**src/rtl/wb_simple_master_pkg.sv**
```systemverilog
// Shared types and helpers for the wb_simple_master pipelined Wishbone initiator.
package wb_simple_master_pkg;

    typedef enum logic [1:0] {
        IDLE   = 2'd0,
        ACTIVE = 2'd1,
        DRAIN  = 2'd2
    } t_wbm_state;

    localparam int C_CMD_ADDR_WIDTH = 32;
    localparam int C_CMD_DATA_WIDTH = 32;
    localparam int C_CMD_SEL_WIDTH  = C_CMD_DATA_WIDTH / 8;

    // One command as seen on the valid/ready stream, at the default bus widths.
    typedef struct packed {
        logic                        we;
        logic [C_CMD_ADDR_WIDTH-1:0] adr;
        logic [C_CMD_DATA_WIDTH-1:0] dat;
        logic [C_CMD_SEL_WIDTH-1:0]  sel;
    } t_wbm_cmd;

    // Number of abort responses owed when a timeout hits: every retired
    // request plus the one still being strobed.
    function automatic logic [4:0] f_drain_count(input logic [3:0] outstanding,
                                                 input logic       stb);
        return {1'b0, outstanding} + {4'b0000, stb};
    endfunction

endpackage

```
**src/rtl/wbm_txn_tracker.sv**
```systemverilog
// Book-keeping for in-flight Wishbone transactions: outstanding count,
// read/write FIFO, idle timeout and abort drain count.
module wbm_txn_tracker
    import wb_simple_master_pkg::*;
#(
    parameter int g_max_outstanding = 4,
    parameter int g_timeout         = 1023
) (
    input  logic       clk_sys,
    input  logic       rst,
    input  logic       retire,
    input  logic       we_retire,
    input  logic       rsp_event,
    input  logic       activity,
    input  logic       active,
    input  logic       drain,
    input  logic       stb,
    output logic [3:0] outstanding,
    output logic [3:0] outstanding_nxt,
    output logic       rsp_we,
    output logic       timeout_hit,
    output logic       drain_last
);

    localparam int PW = (g_max_outstanding > 1) ? $clog2(g_max_outstanding) : 1;
    localparam int TW = $clog2(g_timeout + 1);
    localparam logic [PW-1:0] LAST_IDX = PW'(g_max_outstanding - 1);
    localparam logic [TW-1:0] TMO_LOAD = TW'(g_timeout - 1);

    logic [g_max_outstanding-1:0] we_fifo;
    logic [PW-1:0]                wr_ptr;
    logic [PW-1:0]                rd_ptr;
    logic [3:0]                   count;
    logic [TW-1:0]                tmo_cnt;
    logic [4:0]                   drain_cnt;

    function automatic logic [PW-1:0] f_next_ptr(input logic [PW-1:0] p);
        return (p == LAST_IDX) ? '0 : p + 1'b1;
    endfunction

    assign outstanding     = count;
    assign outstanding_nxt = count + {3'b000, retire} - {3'b000, rsp_event};
    // An ack in the same cycle as the first retire belongs to the retiring request.
    assign rsp_we          = (count == 4'd0) ? we_retire : we_fifo[rd_ptr];
    assign timeout_hit     = active & ~activity & (tmo_cnt == '0) & (stb | (count != 4'd0));
    assign drain_last      = drain & (drain_cnt == 5'd1);

    // Outstanding counter and we-bit FIFO; a timeout abort discards everything in flight.
    always_ff @(posedge clk_sys) begin
        if (rst || timeout_hit) begin
            count   <= 4'd0;
            wr_ptr  <= '0;
            rd_ptr  <= '0;
            we_fifo <= '0;
        end else begin
            count <= outstanding_nxt;
            if (retire) begin
                we_fifo[wr_ptr] <= we_retire;
                wr_ptr          <= f_next_ptr(wr_ptr);
            end
            if (rsp_event) begin
                rd_ptr <= f_next_ptr(rd_ptr);
            end
        end
    end

    // Idle timer: down-counter reloaded on any bus or command activity.
    always_ff @(posedge clk_sys) begin
        if (rst || !active || activity) begin
            tmo_cnt <= TMO_LOAD;
        end else if (tmo_cnt != '0) begin
            tmo_cnt <= tmo_cnt - 1'b1;
        end
    end

    // Abort drain counter: loaded at the timeout, one response per DRAIN cycle.
    always_ff @(posedge clk_sys) begin
        if (rst) begin
            drain_cnt <= 5'd0;
        end else if (timeout_hit) begin
            drain_cnt <= f_drain_count(count, stb);
        end else if (drain && (drain_cnt != 5'd0)) begin
            drain_cnt <= drain_cnt - 1'b1;
        end
    end

endmodule

```
**src/rtl/wb_simple_master.sv**
```systemverilog
// Pipelined Wishbone B4 initiator: converts a valid/ready command stream into
// Wishbone cycles and returns one in-order response per command.
//
//   state  | meaning
//   IDLE   | no cycle open, nothing in flight
//   ACTIVE | cycle open, requests being strobed and/or awaiting ack
//   DRAIN  | timeout abort: bus released, error responses owed being emitted
module wb_simple_master
    import wb_simple_master_pkg::*;
#(
    parameter int g_addr_width      = 32,
    parameter int g_data_width      = 32,
    parameter int g_max_outstanding = 4,
    parameter int g_timeout         = 1023
) (
    input  logic                      clk_sys_i,
    input  logic                      rst_i,
    input  logic                      cmd_valid_i,
    output logic                      cmd_ready_o,
    input  logic                      cmd_we_i,
    input  logic [g_addr_width-1:0]   cmd_adr_i,
    input  logic [g_data_width-1:0]   cmd_dat_i,
    input  logic [g_data_width/8-1:0] cmd_sel_i,
    output logic                      rsp_valid_o,
    output logic [g_data_width-1:0]   rsp_dat_o,
    output logic                      rsp_err_o,
    output logic                      rsp_tmo_o,
    output logic                      busy_o,
    output logic                      wb_cyc_o,
    output logic                      wb_stb_o,
    output logic                      wb_we_o,
    output logic [g_addr_width-1:0]   wb_adr_o,
    output logic [g_data_width-1:0]   wb_dat_o,
    output logic [g_data_width/8-1:0] wb_sel_o,
    input  logic [g_data_width-1:0]   wb_dat_i,
    input  logic                      wb_ack_i,
    input  logic                      wb_err_i,
    input  logic                      wb_stall_i
);

    t_wbm_state state;
    t_wbm_state state_nxt;

    logic       accept;
    logic       retire;
    logic       rsp_event;
    logic       activity;
    logic       active;
    logic       drain;
    logic       timeout_hit;
    logic       drain_last;
    logic       rsp_we;
    logic [3:0] outstanding;
    logic [3:0] outstanding_nxt;
    logic [4:0] in_flight;

    assign in_flight   = {1'b0, outstanding} + {4'b0000, wb_stb_o};
    // Credit only what is already known; an ack arriving this cycle frees a slot next cycle.
    assign cmd_ready_o = ~drain & (~wb_stb_o | ~wb_stall_i) &
                         (in_flight < 5'(g_max_outstanding));
    assign accept      = cmd_valid_i & cmd_ready_o;
    assign retire      = wb_stb_o & ~wb_stall_i;
    assign rsp_event   = active & (wb_ack_i | wb_err_i) & ((outstanding != 4'd0) | retire);
    assign activity    = accept | retire | wb_ack_i | wb_err_i;

    wbm_txn_tracker #(
        .g_max_outstanding (g_max_outstanding),
        .g_timeout         (g_timeout)
    ) u_tracker (
        .clk_sys         (clk_sys_i),
        .rst             (rst_i),
        .retire          (retire),
        .we_retire       (wb_we_o),
        .rsp_event       (rsp_event),
        .activity        (activity),
        .active          (active),
        .drain           (drain),
        .stb             (wb_stb_o),
        .outstanding     (outstanding),
        .outstanding_nxt (outstanding_nxt),
        .rsp_we          (rsp_we),
        .timeout_hit     (timeout_hit),
        .drain_last      (drain_last)
    );

    // State register.
    always_ff @(posedge clk_sys_i) begin
        if (rst_i) begin
            state <= IDLE;
        end else begin
            state <= state_nxt;
        end
    end

    // Next-state logic.
    always_comb begin
        state_nxt = state;
        case (state)
            IDLE: begin
                if (accept) state_nxt = ACTIVE;
            end
            ACTIVE: begin
                if (timeout_hit) begin
                    state_nxt = DRAIN;
                end else if (!wb_stb_o && (outstanding == 4'd0) && !accept) begin
                    state_nxt = IDLE;
                end
            end
            DRAIN: begin
                if (drain_last) state_nxt = IDLE;
            end
            default: state_nxt = IDLE;
        endcase
    end

    // State decode.
    always_comb begin
        active = 1'b0;
        drain  = 1'b0;
        busy_o = 1'b0;
        case (state)
            ACTIVE: begin
                active = 1'b1;
                busy_o = 1'b1;
            end
            DRAIN: begin
                drain  = 1'b1;
                busy_o = 1'b1;
            end
            default: ;
        endcase
    end

    // Wishbone request registers; cyc stays up while anything is strobed or unacknowledged.
    always_ff @(posedge clk_sys_i) begin
        if (rst_i) begin
            wb_cyc_o <= 1'b0;
            wb_stb_o <= 1'b0;
            wb_we_o  <= 1'b0;
            wb_adr_o <= '0;
            wb_dat_o <= '0;
            wb_sel_o <= '0;
        end else if (timeout_hit) begin
            wb_cyc_o <= 1'b0;
            wb_stb_o <= 1'b0;
        end else begin
            if (accept) begin
                wb_stb_o <= 1'b1;
                wb_we_o  <= cmd_we_i;
                wb_adr_o <= cmd_adr_i;
                wb_dat_o <= cmd_dat_i;
                wb_sel_o <= cmd_sel_i;
            end else if (retire) begin
                wb_stb_o <= 1'b0;
            end
            wb_cyc_o <= accept | (wb_stb_o & ~retire) | (outstanding_nxt != 4'd0);
        end
    end

    // Response register: one pulse per ack/err, or per owed request while draining.
    always_ff @(posedge clk_sys_i) begin
        if (rst_i) begin
            rsp_valid_o <= 1'b0;
            rsp_err_o   <= 1'b0;
            rsp_tmo_o   <= 1'b0;
            rsp_dat_o   <= '0;
        end else begin
            rsp_valid_o <= rsp_event | drain;
            rsp_err_o   <= drain | (rsp_event & wb_err_i);
            rsp_tmo_o   <= drain;
            rsp_dat_o   <= (rsp_event && !rsp_we && wb_ack_i && !wb_err_i) ? wb_dat_i : '0;
        end
    end

endmodule

```
**config.mk**
```make
export PLATFORM = asap7
export DESIGN_NAME = wb_simple_master
export DESIGN_NICKNAME = d
export VERILOG_FILES = /design/src/rtl/wb_simple_master_pkg.sv /design/src/rtl/wbm_txn_tracker.sv /design/src/rtl/wb_simple_master.sv
export SDC_FILE = /design/constraint.sdc
export NUM_CORES = 1
export LEC_CHECK = 0
export BUFFER_PORTS_ARGS = -buffer_cell BUFx2_ASAP7_75t_R
export CAP_MARGIN = 15
export CORE_AREA = 1.2 1.2 15.1 15.3
export CORNER = WC
export CTS_CLUSTER_SIZE = 25
export DETAILED_ROUTE_END_ITERATION = 10
export DIE_AREA = 0 0 16.3 16.5
export PLACE_DENSITY = 0.78
export SLEW_MARGIN = 30
export SYNTH_ARGS = -nofsm -noshare
export SYNTH_HDL_FRONTEND = slang
export SYNTH_SLANG_ARGS = --single-unit
```
**constraint.sdc**
```tcl
# times in ps, capacitances in fF
create_clock -name clk_sys_i -period 550 [get_ports clk_sys_i]
set_clock_uncertainty 5 [all_clocks]
set_input_delay 82.5 -clock clk_sys_i [delete_from_list [all_inputs] [get_ports clk_sys_i]]
set_output_delay 82.5 -clock clk_sys_i [all_outputs]
set_load 2 [all_outputs]
```
==> results.toml, run 1 <==
[route]
dr.pass1.iters = 3
highest_layer = "M5"
avgRoutedWirePerCell_um = 1.89
vias = 6820
wl_m2_um = 700
m3_wirelength_um = 942
antenna_left = 0
drtIter0Drc = 206
vias_per_cell = 6.36
wl_m4_um = 222
drc = 0
routed_wl_um = 2020

[cts]
cts_num_sinks = 135
cts_max_path_buffers = 2
postCtsResizedCells = 0
insertion_delay_ps = 124
cts_tree = "done"
ctsRootBufferMaster = "BUFx4"
cts_buffers = 17
clk_transition_reported_paths_ps = 23
htree_levels = 4

[worst_hold_path]
min_to = "wb_dat_o[15]"
hold_path.class = "input port to register"
min_path_cells = 2
holdCritStartpoint = "cmd_dat_i[15]"

[sta]
tightest_slew_ps = 215
fin_setup_tns_ps = 0
grt_setup_unrepaired = "false"
min_period_ps = 526
max_freq_mhz = 1900
slew_headroom_pct = 32.9
hold_viol = 0
period_share_pct = 95.5
setup-violations-final = 0
whs_ps = 7.80
drv_slew = 0

[global_route]
grt_pass1_vias = 6155
grt_max_degree = 58
grt_pass1_wl_um = 2930
overflow = 0
grtUsageTotal_pct = 8.46

[die]
ios = 215
rows = 51
die-area_um2 = 269
core_um2 = 190
start_util_pct = 47.9
die_w_um = 16.3
die_y_um = 16.5

[worst_setup_path]
worst-setup-path-type = "register to register"
crit_cells = 9
end_kind = "register"
worst_r2r_endpoint = "wb_cyc_o"
rr_worst_depth = 9
path_buf_inv = 1
crit_top_cell = "OR3x1"
critical_path.max_fanout = 12
rr_startpoint = "state[0]"
worst-endpoint-arrival_ps = 620
crit_required_ps = 644
crit_slowest_cell = "DFFHQNx1"
max_stage_delay_ps = 81
r2r_slack_ps = 24
critPathTopFamily = "simple AND/OR/NAND/NOR gates"
start_kind = "register"
crit_chain = "BUFx2 -> OR3x1 -> OR3x1 -> FAx1 -> XOR2x2 -> XNOR2x2 -> NAND2x1 -> AO221x1 -> OA31x2"

[final_layout]
syn_to_final_growth_pct = 26.5
fillCellCount = 904
nets = 1066
seq_area_um2 = 39.4
antenna-diode-count = 0
multiInputGateArea_um2 = 36.7
final_layout_size_suffix_gt1_share_pct = 55.3

[logic_synthesis]
syn_avg_cell_area_um2 = 0.127
yosysSeqAreaShare_pct = 43.2
synthesis.area_um2 = 91.1
ys_types = 36
synth_fp_nets = 825
postSynthCellCount = 717
ys_warn_count = 1
synth-seq-cells = 135

[place]
place_congestion = 0.550
hpwl_um = 1430
portBuffers = 214

[power_and_ir_drop]
powerDensity_mw_per_mm2 = 6330
vdd_drop_max_mv = 2.52
p_leak_nw = 1570

[outcome]
status = "complete, no violations"

[flow_run]
drv_cap = 0
worst max path at each step:
| stage | startpoint | to | slack (ps) |
|---|---|---|---|
| final | state[0] | wb_cyc_o | 24 |
| after global routing | wb_stb_o | cmd_ready_o | 14 |
| after CTS | state[0] | wb_cyc_o | 27 |
| after detailed placement | wb_ack_i | wb_cyc_o | 9 |
| after global placement | wb_err_i | wb_cyc_o | 15 |
| after floorplan | u_tracker.outstanding[1] | wb_cyc_o | 4 |
flip-flops by register name, indices dropped and copies added (netlist names), 2 cells and up:
signal,count
state,2
wb_sel_o,4
u_tracker.drain_cnt,5
wb_adr_o,32
u_tracker.outstanding,4
u_tracker.wr_ptr,2
u_tracker.rd_ptr,2
wb_dat_o,32
u_tracker.tmo_cnt,10
u_tracker.we_fifo,4
rsp_dat_o,32
cell usage in the layout (no fill, tap or decap), types with 2 or more instances in the layout:
| cell | netlist | routed |
|---|---|---|
| AND2x2 | 14 | 14 |
| AND2x4 | 30 | 30 |
| AND3x1 | 15 | 15 |
| AND4x1 | 4 | 4 |
| AND4x2 | 3 | 3 |
| AO21x1 | 83 | 83 |
| AO31x2 | 2 | 2 |
| AOI21x1 | 9 | 9 |
| BUFx10 | 0 | 17 |
| BUFx2 | 98 | 335 |
| BUFx24 | 0 | 2 |
| BUFx3 | 9 | 2 |
| BUFx6f | 11 | 4 |
| DFFHQNx1 | 135 | 135 |
| INVx1 | 124 | 123 |
| INVx2 | 1 | 2 |
| INVx3 | 1 | 4 |
| INVx5 | 0 | 3 |
| INVx6 | 0 | 4 |
| NAND2x1 | 17 | 17 |
| NOR2x1 | 10 | 10 |
| OA211x2 | 77 | 77 |
| OA21x2 | 10 | 10 |
| OA31x2 | 2 | 2 |
| OAI21x1 | 6 | 6 |
| OR2x2 | 6 | 6 |
| OR3x1 | 18 | 18 |
| OR4x1 | 7 | 7 |
| OR5x1 | 2 | 2 |
| XNOR2x2 | 10 | 10 |
| XOR2x2 | 4 | 4 |
timing repair:
action                                 CTS  global route
hold buffers                            33            68
setup endpoints to repair                1             0
setup buffers                            1             0
endpoints found under the hold margin   36            68
cells by family (layout without fill, tap and decap cells):
family | after synthesis | after routing | synth area share, %
AO/OA/AOI/OAI | 193 | 193 | 22.5
flip-flops | 135 | 135 | 43.2
XOR/XNOR | 14 | 14 | 2.46
buffers and inverters | 244 | 498 | 16.6
AND/OR/NAND/NOR | 130 | 130 | 15.0
adder cells (fa/ha/maj) | 1 | 1 | 0.224
cells in the mapped netlist (all sizes together):
| cell type | count | area [µm²] |
|---|---|---|
| AND2 | 44 | 5.60 |
| AND3 | 15 | 1.31 |
| AND4 | 7 | 0.758 |
| AO21 | 83 | 7.26 |
| AO22 | 1 | 0.131 |
| AO221 | 1 | 0.146 |
| AO31 | 2 | 0.467 |
| AOI21 | 9 | 1.05 |
| AOI221 | 1 | 0.204 |
| BUF | 118 | 9.54 |
| DFFHQN | 135 | 39.4 |
| FA | 1 | 0.204 |
| INV | 126 | 5.55 |
| NAND2 | 18 | 1.63 |
| NOR2 | 11 | 1.02 |
| NOR3 | 1 | 0.160 |
| OA21 | 10 | 1.02 |
| OA211 | 77 | 8.98 |
| OA22 | 1 | 0.146 |
| OA31 | 2 | 0.437 |
| OAI21 | 6 | 0.700 |
| OR2 | 6 | 0.525 |
| OR3 | 18 | 1.57 |
| OR4 | 7 | 0.714 |
| OR5 | 3 | 0.365 |
| XNOR2 | 10 | 1.60 |
| XOR2 | 4 | 0.642 |
where the power goes:
part | internal (W) | switching [W] | total, W
Sequential | 0.000268 | 0.00000753 | 0.000276
Clock | 0.000146 | 0.0000979 | 0.000244
Combinational | 0.000109 | 0.0000991 | 0.000210
Total | 0.000524 | 0.000205 | 0.000730
worst register-to-register path, stage delays in order (launching register included):
cell and delay [ps]:
DFFHQNx1 81, BUFx2 59, OR3x1 58, OR3x1 56
FAx1 42, XOR2x2 44, XNOR2x2 57, NAND2x1 18
AO221x1 38, OA31x2 42
layout make-up:
cell class              count  area share (%)
clock buffers              22            3.98
clock inverters            10           0.860
inverters                 126            4.83
multi-input cells         338            31.8
flip-flops and latches    135            34.1
well taps                 102            2.58
repair buffers            340            21.8
layer usage:
layer  track usage [%]  vias up
M4                2.93      144
M1                   -     2749
M7                   0        -
M2                18.3     3474
M6                   0        0
M5                4.26        0
M3                16.1      453
stage by stage:
stage                     instances  total power, W  area [µm²]  util (%)  setup slack, ps
final                          1073        0.000730         115      60.6             24.5
after global routing           1073        0.000751         115      60.6             13.7
after CTS                      1005        0.000726         110      58.0             27.1
after detailed placement        939        0.000482         102      53.7             8.69
after global placement          939        0.000481         102      53.7             15.2
after floorplan                 717        0.000455        91.1         -             4.11
(Power assumes the default switching activity.)
==> run 2, diff against run 1 <==
Clock period 550 ps to 450 ps, I/O delays scaled along.
==> run 2 against run 1 <==
The run now ends with negative setup slack unresolved. Clock power grew 7%. Worst hold slack gained 6.6 ps. Die area is the same. Critical path depth grew 1. Fmax grew 7.3%. First-iteration DRC count shrank 31%. Final cell count grew 7.0%. Cell area grew 6.5%. Critical path type unchanged.
==> results.toml, run 2 (synthesis results as in run 1) <==
[route]
vias_per_cell = 6.39
vias = 7341
dr.pass1.iters = 4
drtIter0Drc = 143
routed_wl_um = 2220
avgRoutedWirePerCell_um = 1.93
drc = 0
antenna_left = 0

[final_layout]
syn_to_final_growth_pct = 34.8
antenna-diode-count = 0
layout_common_cells = "BUFx2 (385), DFFHQNx1 (135), INVx1 (123)"
largestRegisters = "rsp_dat_o: 32 flops, wb_adr_o: 32 flops, wb_dat_o: 32 flops"
nets = 1143
final_common_cell = "BUFx2"
final_layout_size_suffix_gt1_share_pct = 58.9
final_cell_count_no_fill = 1148

[die]
start_util_pct = 47.9
core_um2 = 190
die_w_um = 16.3
die-area_um2 = 269
rows = 51
ios = 215
die_y_um = 16.5

[worst_hold_path]
hold_path.class = "input port to register"

[worst_setup_path]
worst-endpoint-arrival_ps = 585
start_kind = "register"
crit_chain = "BUFx3 -> AND4x2 -> AND2x4 -> OR3x1 -> FAx1 -> XOR2x2 -> XNOR2x2 -> NAND2x1 -> AO221x1 -> OA31x2"
critical_path.max_fanout = 2
worst-setup-path-type = "register to register"
crit_required_ps = 545
end_kind = "register"
crit_slowest_cell = "DFFHQNx1"
max_stage_delay_ps = 81
critPathTopFamily = "simple AND/OR/NAND/NOR gates"
path_buf_inv = 1

[flow_run]
drv_cap = 0

[cts]
ctsRootBufferMaster = "BUFx4"
cts_buffers = 17
clk_transition_reported_paths_ps = 24
cts_tree = "done"
cts_num_sinks = 135
htree_levels = 4
insertion_delay_ps = 122
cts_max_path_buffers = 2

[global_route]
grtUsageTotal_pct = 9.69
overflow = 0
grt_pass1_vias = 7027
grt_max_degree = 51
grt_pass1_wl_um = 3330

[outcome]
violations = "negative setup slack"
status = "finished with violations"

[power_and_ir_drop]
finalPower_w = 0.000892
vdd_drop_max_mv = 2.99
p_leak_nw = 1760
powerDensity_mw_per_mm2 = 7260

[sta]
min_period_ps = 490
max_freq_mhz = 2040
finalWorstSetupSlack_ps = -39.9
hold_viol = 0
drv_slew = 0
grt_setup_unrepaired = "true"
slew_headroom_pct = 50.4
setup-violations-final = 24
fin_setup_tns_ps = -142
period_share_pct = 109
tightest_slew_ps = 159

[place]
hpwl_um = 1480
dp.cells = 968
portBuffers = 214
place_congestion = 0.542
pre_cts_slack_ps = -63.0
## run 2: cell types whose count changed in the layout (fill, tap and decap cells not counted), sizes merged
cell / before / now
BUF: 362 / 437
## run 2: worst register-to-register path, stage delays in order, from the launching register on
cell and delay (ps):
DFFHQNx1 81, BUFx3 30, AND4x2 52, AND2x4 32
OR3x1 29, FAx1 30, XOR2x2 57, XNOR2x2 55
NAND2x1 16, AO221x1 39, OA31x2 40
## run 2: through the flow
step	area (µm²)	hold WS (ps)	utilization, %
after floorplan	91.2	70.2	-
after global placement	105	96.6	55.1
after detailed placement	105	96.8	55.1
after CTS	121	0.447	63.4
after global routing	123	8.39	64.5
final	123	14.4	64.5
## run 2: layout make-up
| class | instances | area (µm²) |
|---|---|---|
| multi-input combinational | 338 | 37.2 |
| clock buffer | 20 | 3.89 |
| inverter | 126 | 5.57 |
| fill | 830 | 67.5 |
| sequential | 135 | 39.4 |
| timing repair buffer | 417 | 33.0 |
| tap | 102 | 2.97 |
| clock inverter | 10 | 0.860 |
## run 2: timing repair
| action | CTS | global route |
|---|---|---|
| endpoints found under the hold margin | 105 | 3 |
| resized for setup | 21 | 33 |
| endpoints found under the setup margin | 10 | 112 |
| hold buffers | 134 | 1 |
| gates cloned | 0 | 4 |
| setup buffers | 7 | 6 |
| pin swaps | 1 | 30 |
## run 2: power breakdown
part           internal [W]  switching (W)
combinational      0.000160       0.000131
sequential         0.000328     0.00000913
clock              0.000149       0.000114
## run 2: path summary, 6_finish.rpt
check	start	to	slack, ps	cells after the start
worst min register to register	u_tracker.drain_cnt[4]	u_tracker.drain_cnt[4]	110	3
worst min-delay path	cmd_dat_i[27]	wb_dat_o[27]	14	3
worst max register to register	u_tracker.outstanding[0]	wb_cyc_o	-40	10
worst max-delay path	u_tracker.outstanding[0]	wb_cyc_o	-40	10
## run 2: routing by layer
layer	wire length, µm	global-route usage [%]
M2	736	19.6
M6	0	0
M4	229	2.99
M7	0	0
M3	1100	20.7
M5	148	3.78
==> run 3, diff against run 2 <==
Settings changed: CAP_MARGIN 15 to unset, CELL_PAD_IN_SITES_DETAIL_PLACEMENT set to 0, CELL_PAD_IN_SITES_GLOBAL_PLACEMENT set to 1, CORE_AREA 1.2 1.2 15.1 15.3 to 1.2 1.2 17.3 17.5, DIE_AREA 0 0 16.3 16.5 to 0 0 18.5 18.7, PLACE_DENSITY 0.78 to unset, PLACE_DENSITY_LB_ADDON set to 0.1, SLEW_MARGIN 30 to unset.
==> run 3 against run 2 <==
The run still ends with negative setup slack unresolved. Via count decreased by 1.1%. Register-to-register slack got worse by 2 ps. Combinational power increased by 5%. Sequential share of layout area decreased by 1.2 points. Die area increased by 29%. First-iteration DRC count decreased by 29%. Worst hold slack got worse by 9.4 ps. Routed wire length increased by 4.7%. Global-route usage decreased by 2.0 points. Critical path depth decreased by 3. Final cell count increased by 2.9%. Non-clock buffer count increased by 13. Highest routed layer unchanged.
==> results.toml, run 3 (synthesis results as in run 1) <==
[worst_hold_path]
holdCritStartpoint = "rst_i"
hold_path.class = "input port to register"

[flow_run]
drv_cap = 0

[place]
hpwl_um = 1640
pre_cts_slack_ps = -65.4
portBuffers = 214
place_congestion = 0.531

[outcome]
status = "finished with violations"
violations = "negative setup slack"

[power_and_ir_drop]
p_int_w = 0.000696
p_sw_w = 0.000280
p_leak_nw = 1800
p_comb_share_pct = 31.4
p_sw_share_pct = 28.6
powerDensity_mw_per_mm2 = 7660
clkPwrFrac_pct = 34.1
seq_power_share_pct = 34.5
vdd_drop_max_mv = 2.89

[route]
drc = 0
avgRoutedWirePerCell_um = 1.97
wl_m2_um = 880
dr.pass1.iters = 3
wl_m4_um = 185
drtIter0Drc = 101
routed_wl_um = 2320
antenna_left = 0
vias_per_cell = 6.15
m3_wirelength_um = 1100
vias = 7260

[sta]
setup-violations-final = 96
grt_setup_unrepaired = "true"
hold_viol = 0
tightest_slew_ps = 127
finalWorstSetupSlack_ps = -47.4
min_period_ps = 497
fin_setup_tns_ps = -1207
period_share_pct = 111
slew_headroom_pct = 60.2
drv_slew = 0
max_freq_mhz = 2010

[final_layout]
final_layout_size_suffix_gt1_share_pct = 59.5
syn_to_final_growth_pct = 40.1
nets = 1158
multiInputGateArea_um2 = 37.2
fillCellCount = 1363
final_common_cell = "BUFx2"
antenna-diode-count = 0
final_core_util_pct = 50.0
largestRegisters = "rsp_dat_o: 32 flops, wb_adr_o: 32 flops, wb_dat_o: 32 flops"
layout_common_cells = "BUFx2 (382), DFFHQNx1 (135), INVx1 (123)"
seq_area_um2 = 39.4

[die]
die_w_um = 18.5
die_y_um = 18.7
start_util_pct = 35.7
ios = 215
core_um2 = 255
rows = 59
die-area_um2 = 346

[cts]
ctsRootBufferMaster = "BUFx4"
insertion_delay_ps = 124
cts_tree = "done"
clk_transition_reported_paths_ps = 25
htree_levels = 4
cts_max_path_buffers = 2
cts_num_sinks = 135
cts_buffers = 17

[worst_setup_path]
end_kind = "primary output"
crit_required_ps = 378
rr_startpoint = "u_tracker.outstanding[0]"
crit_top_cell = "BUFx3"
start_kind = "register"
worst-setup-path-type = "register to primary output"
crit_path_start = "u_tracker.outstanding[0]"
critical_path.max_fanout = 2
worst-endpoint-arrival_ps = 425
max_stage_delay_ps = 82
crit_chain = "BUFx3 -> BUFx6f -> NOR3x2 -> AOI221x1 -> BUFx3 -> AND3x1 -> BUFx3"
crit_slowest_cell = "DFFHQNx1"

[global_route]
grt_max_degree = 66
grt_pass1_vias = 7038
grt_pass1_wl_um = 3400
overflow = 0
grtUsageTotal_pct = 7.66
==> run 3: cell count changes in the layout (fill, tap and decap cells not counted), moves of 2 or more <==
cell / previous run / this run
BUFx6f: 15 / 25
INVx3: 7 / 1
BUFx3: 10 / 15
INVx6: 1 / 6
BUFx2: 385 / 382
BUFx24: 0 / 3
INVx5: 3 / 0
AND2x2: 10 / 12
AND2x4: 34 / 32
CKINVDCx5p33: 0 / 2
CKINVDCx8: 0 / 2
==> run 3: path summary, 6_finish.rpt <==
kind / endpoint / slack, ps / depth (start not counted)
max: cmd_ready_o / -47 / 7
max reg2reg: wb_cyc_o / -42 / 10
min: u_tracker.drain_cnt[0] / 5 / 3
min reg2reg: u_tracker.we_fifo[2] / 109 / 2
==> run 3: critical path: cells and delay by family (launching register included) <==
kind | cells | cell delay, ps
flip-flops | 1 | 82
buffers and inverters | 4 | 128
AND/OR/NAND/NOR | 2 | 60
AO/OA/AOI/OAI | 1 | 29
==> run 3: per-stage QoR <==
step | power, W | hold WS (ps) | std cells | area (µm²)
final | 0.000978 | 5.06 | 1181 | 128
after global routing | 0.00101 | 3.53 | 1181 | 128
after CTS | 0.000959 | 2.91 | 1154 | 124
after detailed placement | 0.000605 | 96.8 | 979 | 105
after global placement | 0.000603 | 96.6 | 979 | 105
after floorplan | 0.000557 | 70.2 | 717 | 91.2
==> run 3: cell type report <==
| class | instances | area share [%] |
|---|---|---|
| sequential | 135 | 30.8 |
| multi-input combinational | 340 | 29.1 |
| timing repair buffer | 430 | 27.3 |
| inverter | 126 | 4.36 |
| clock buffer | 21 | 3.83 |
| tap | 118 | 2.70 |
| clock inverter | 11 | 1.83 |
==> run 3: power by group through the flow <==
| stage | Clock (W) | Combinational, W | Sequential (W) |
|---|---|---|---|
| after detailed placement | 0 | 0.000258 | 0.000347 |
| after CTS | 0.000337 | 0.000284 | 0.000337 |
| final | 0.000333 | 0.000307 | 0.000337 |
| after global routing | 0.000347 | 0.000322 | 0.000338 |
| after floorplan | 0 | 0.000211 | 0.000346 |
| after global placement | 0 | 0.000257 | 0.000347 |
==> run 3: metal layers <==
layer  vias up  global-route usage (%)  part of all wire (%)
M1        2935                       -                     -
M3         413                    15.5                    47
M6           0                       0                     0
M5           0                    3.12                   6.8
M4         152                    2.51                   8.0
M7           -                       0                     0
M2        3760                    16.2                    38
==> run 3: timing repair <==
item	CTS	global route
endpoints found under the setup margin	106	94
resized for setup	28	39
setup buffers	9	17
endpoints found under the hold margin	105	0
hold buffers	134	0
gates cloned	0	10
pin swaps	7	3
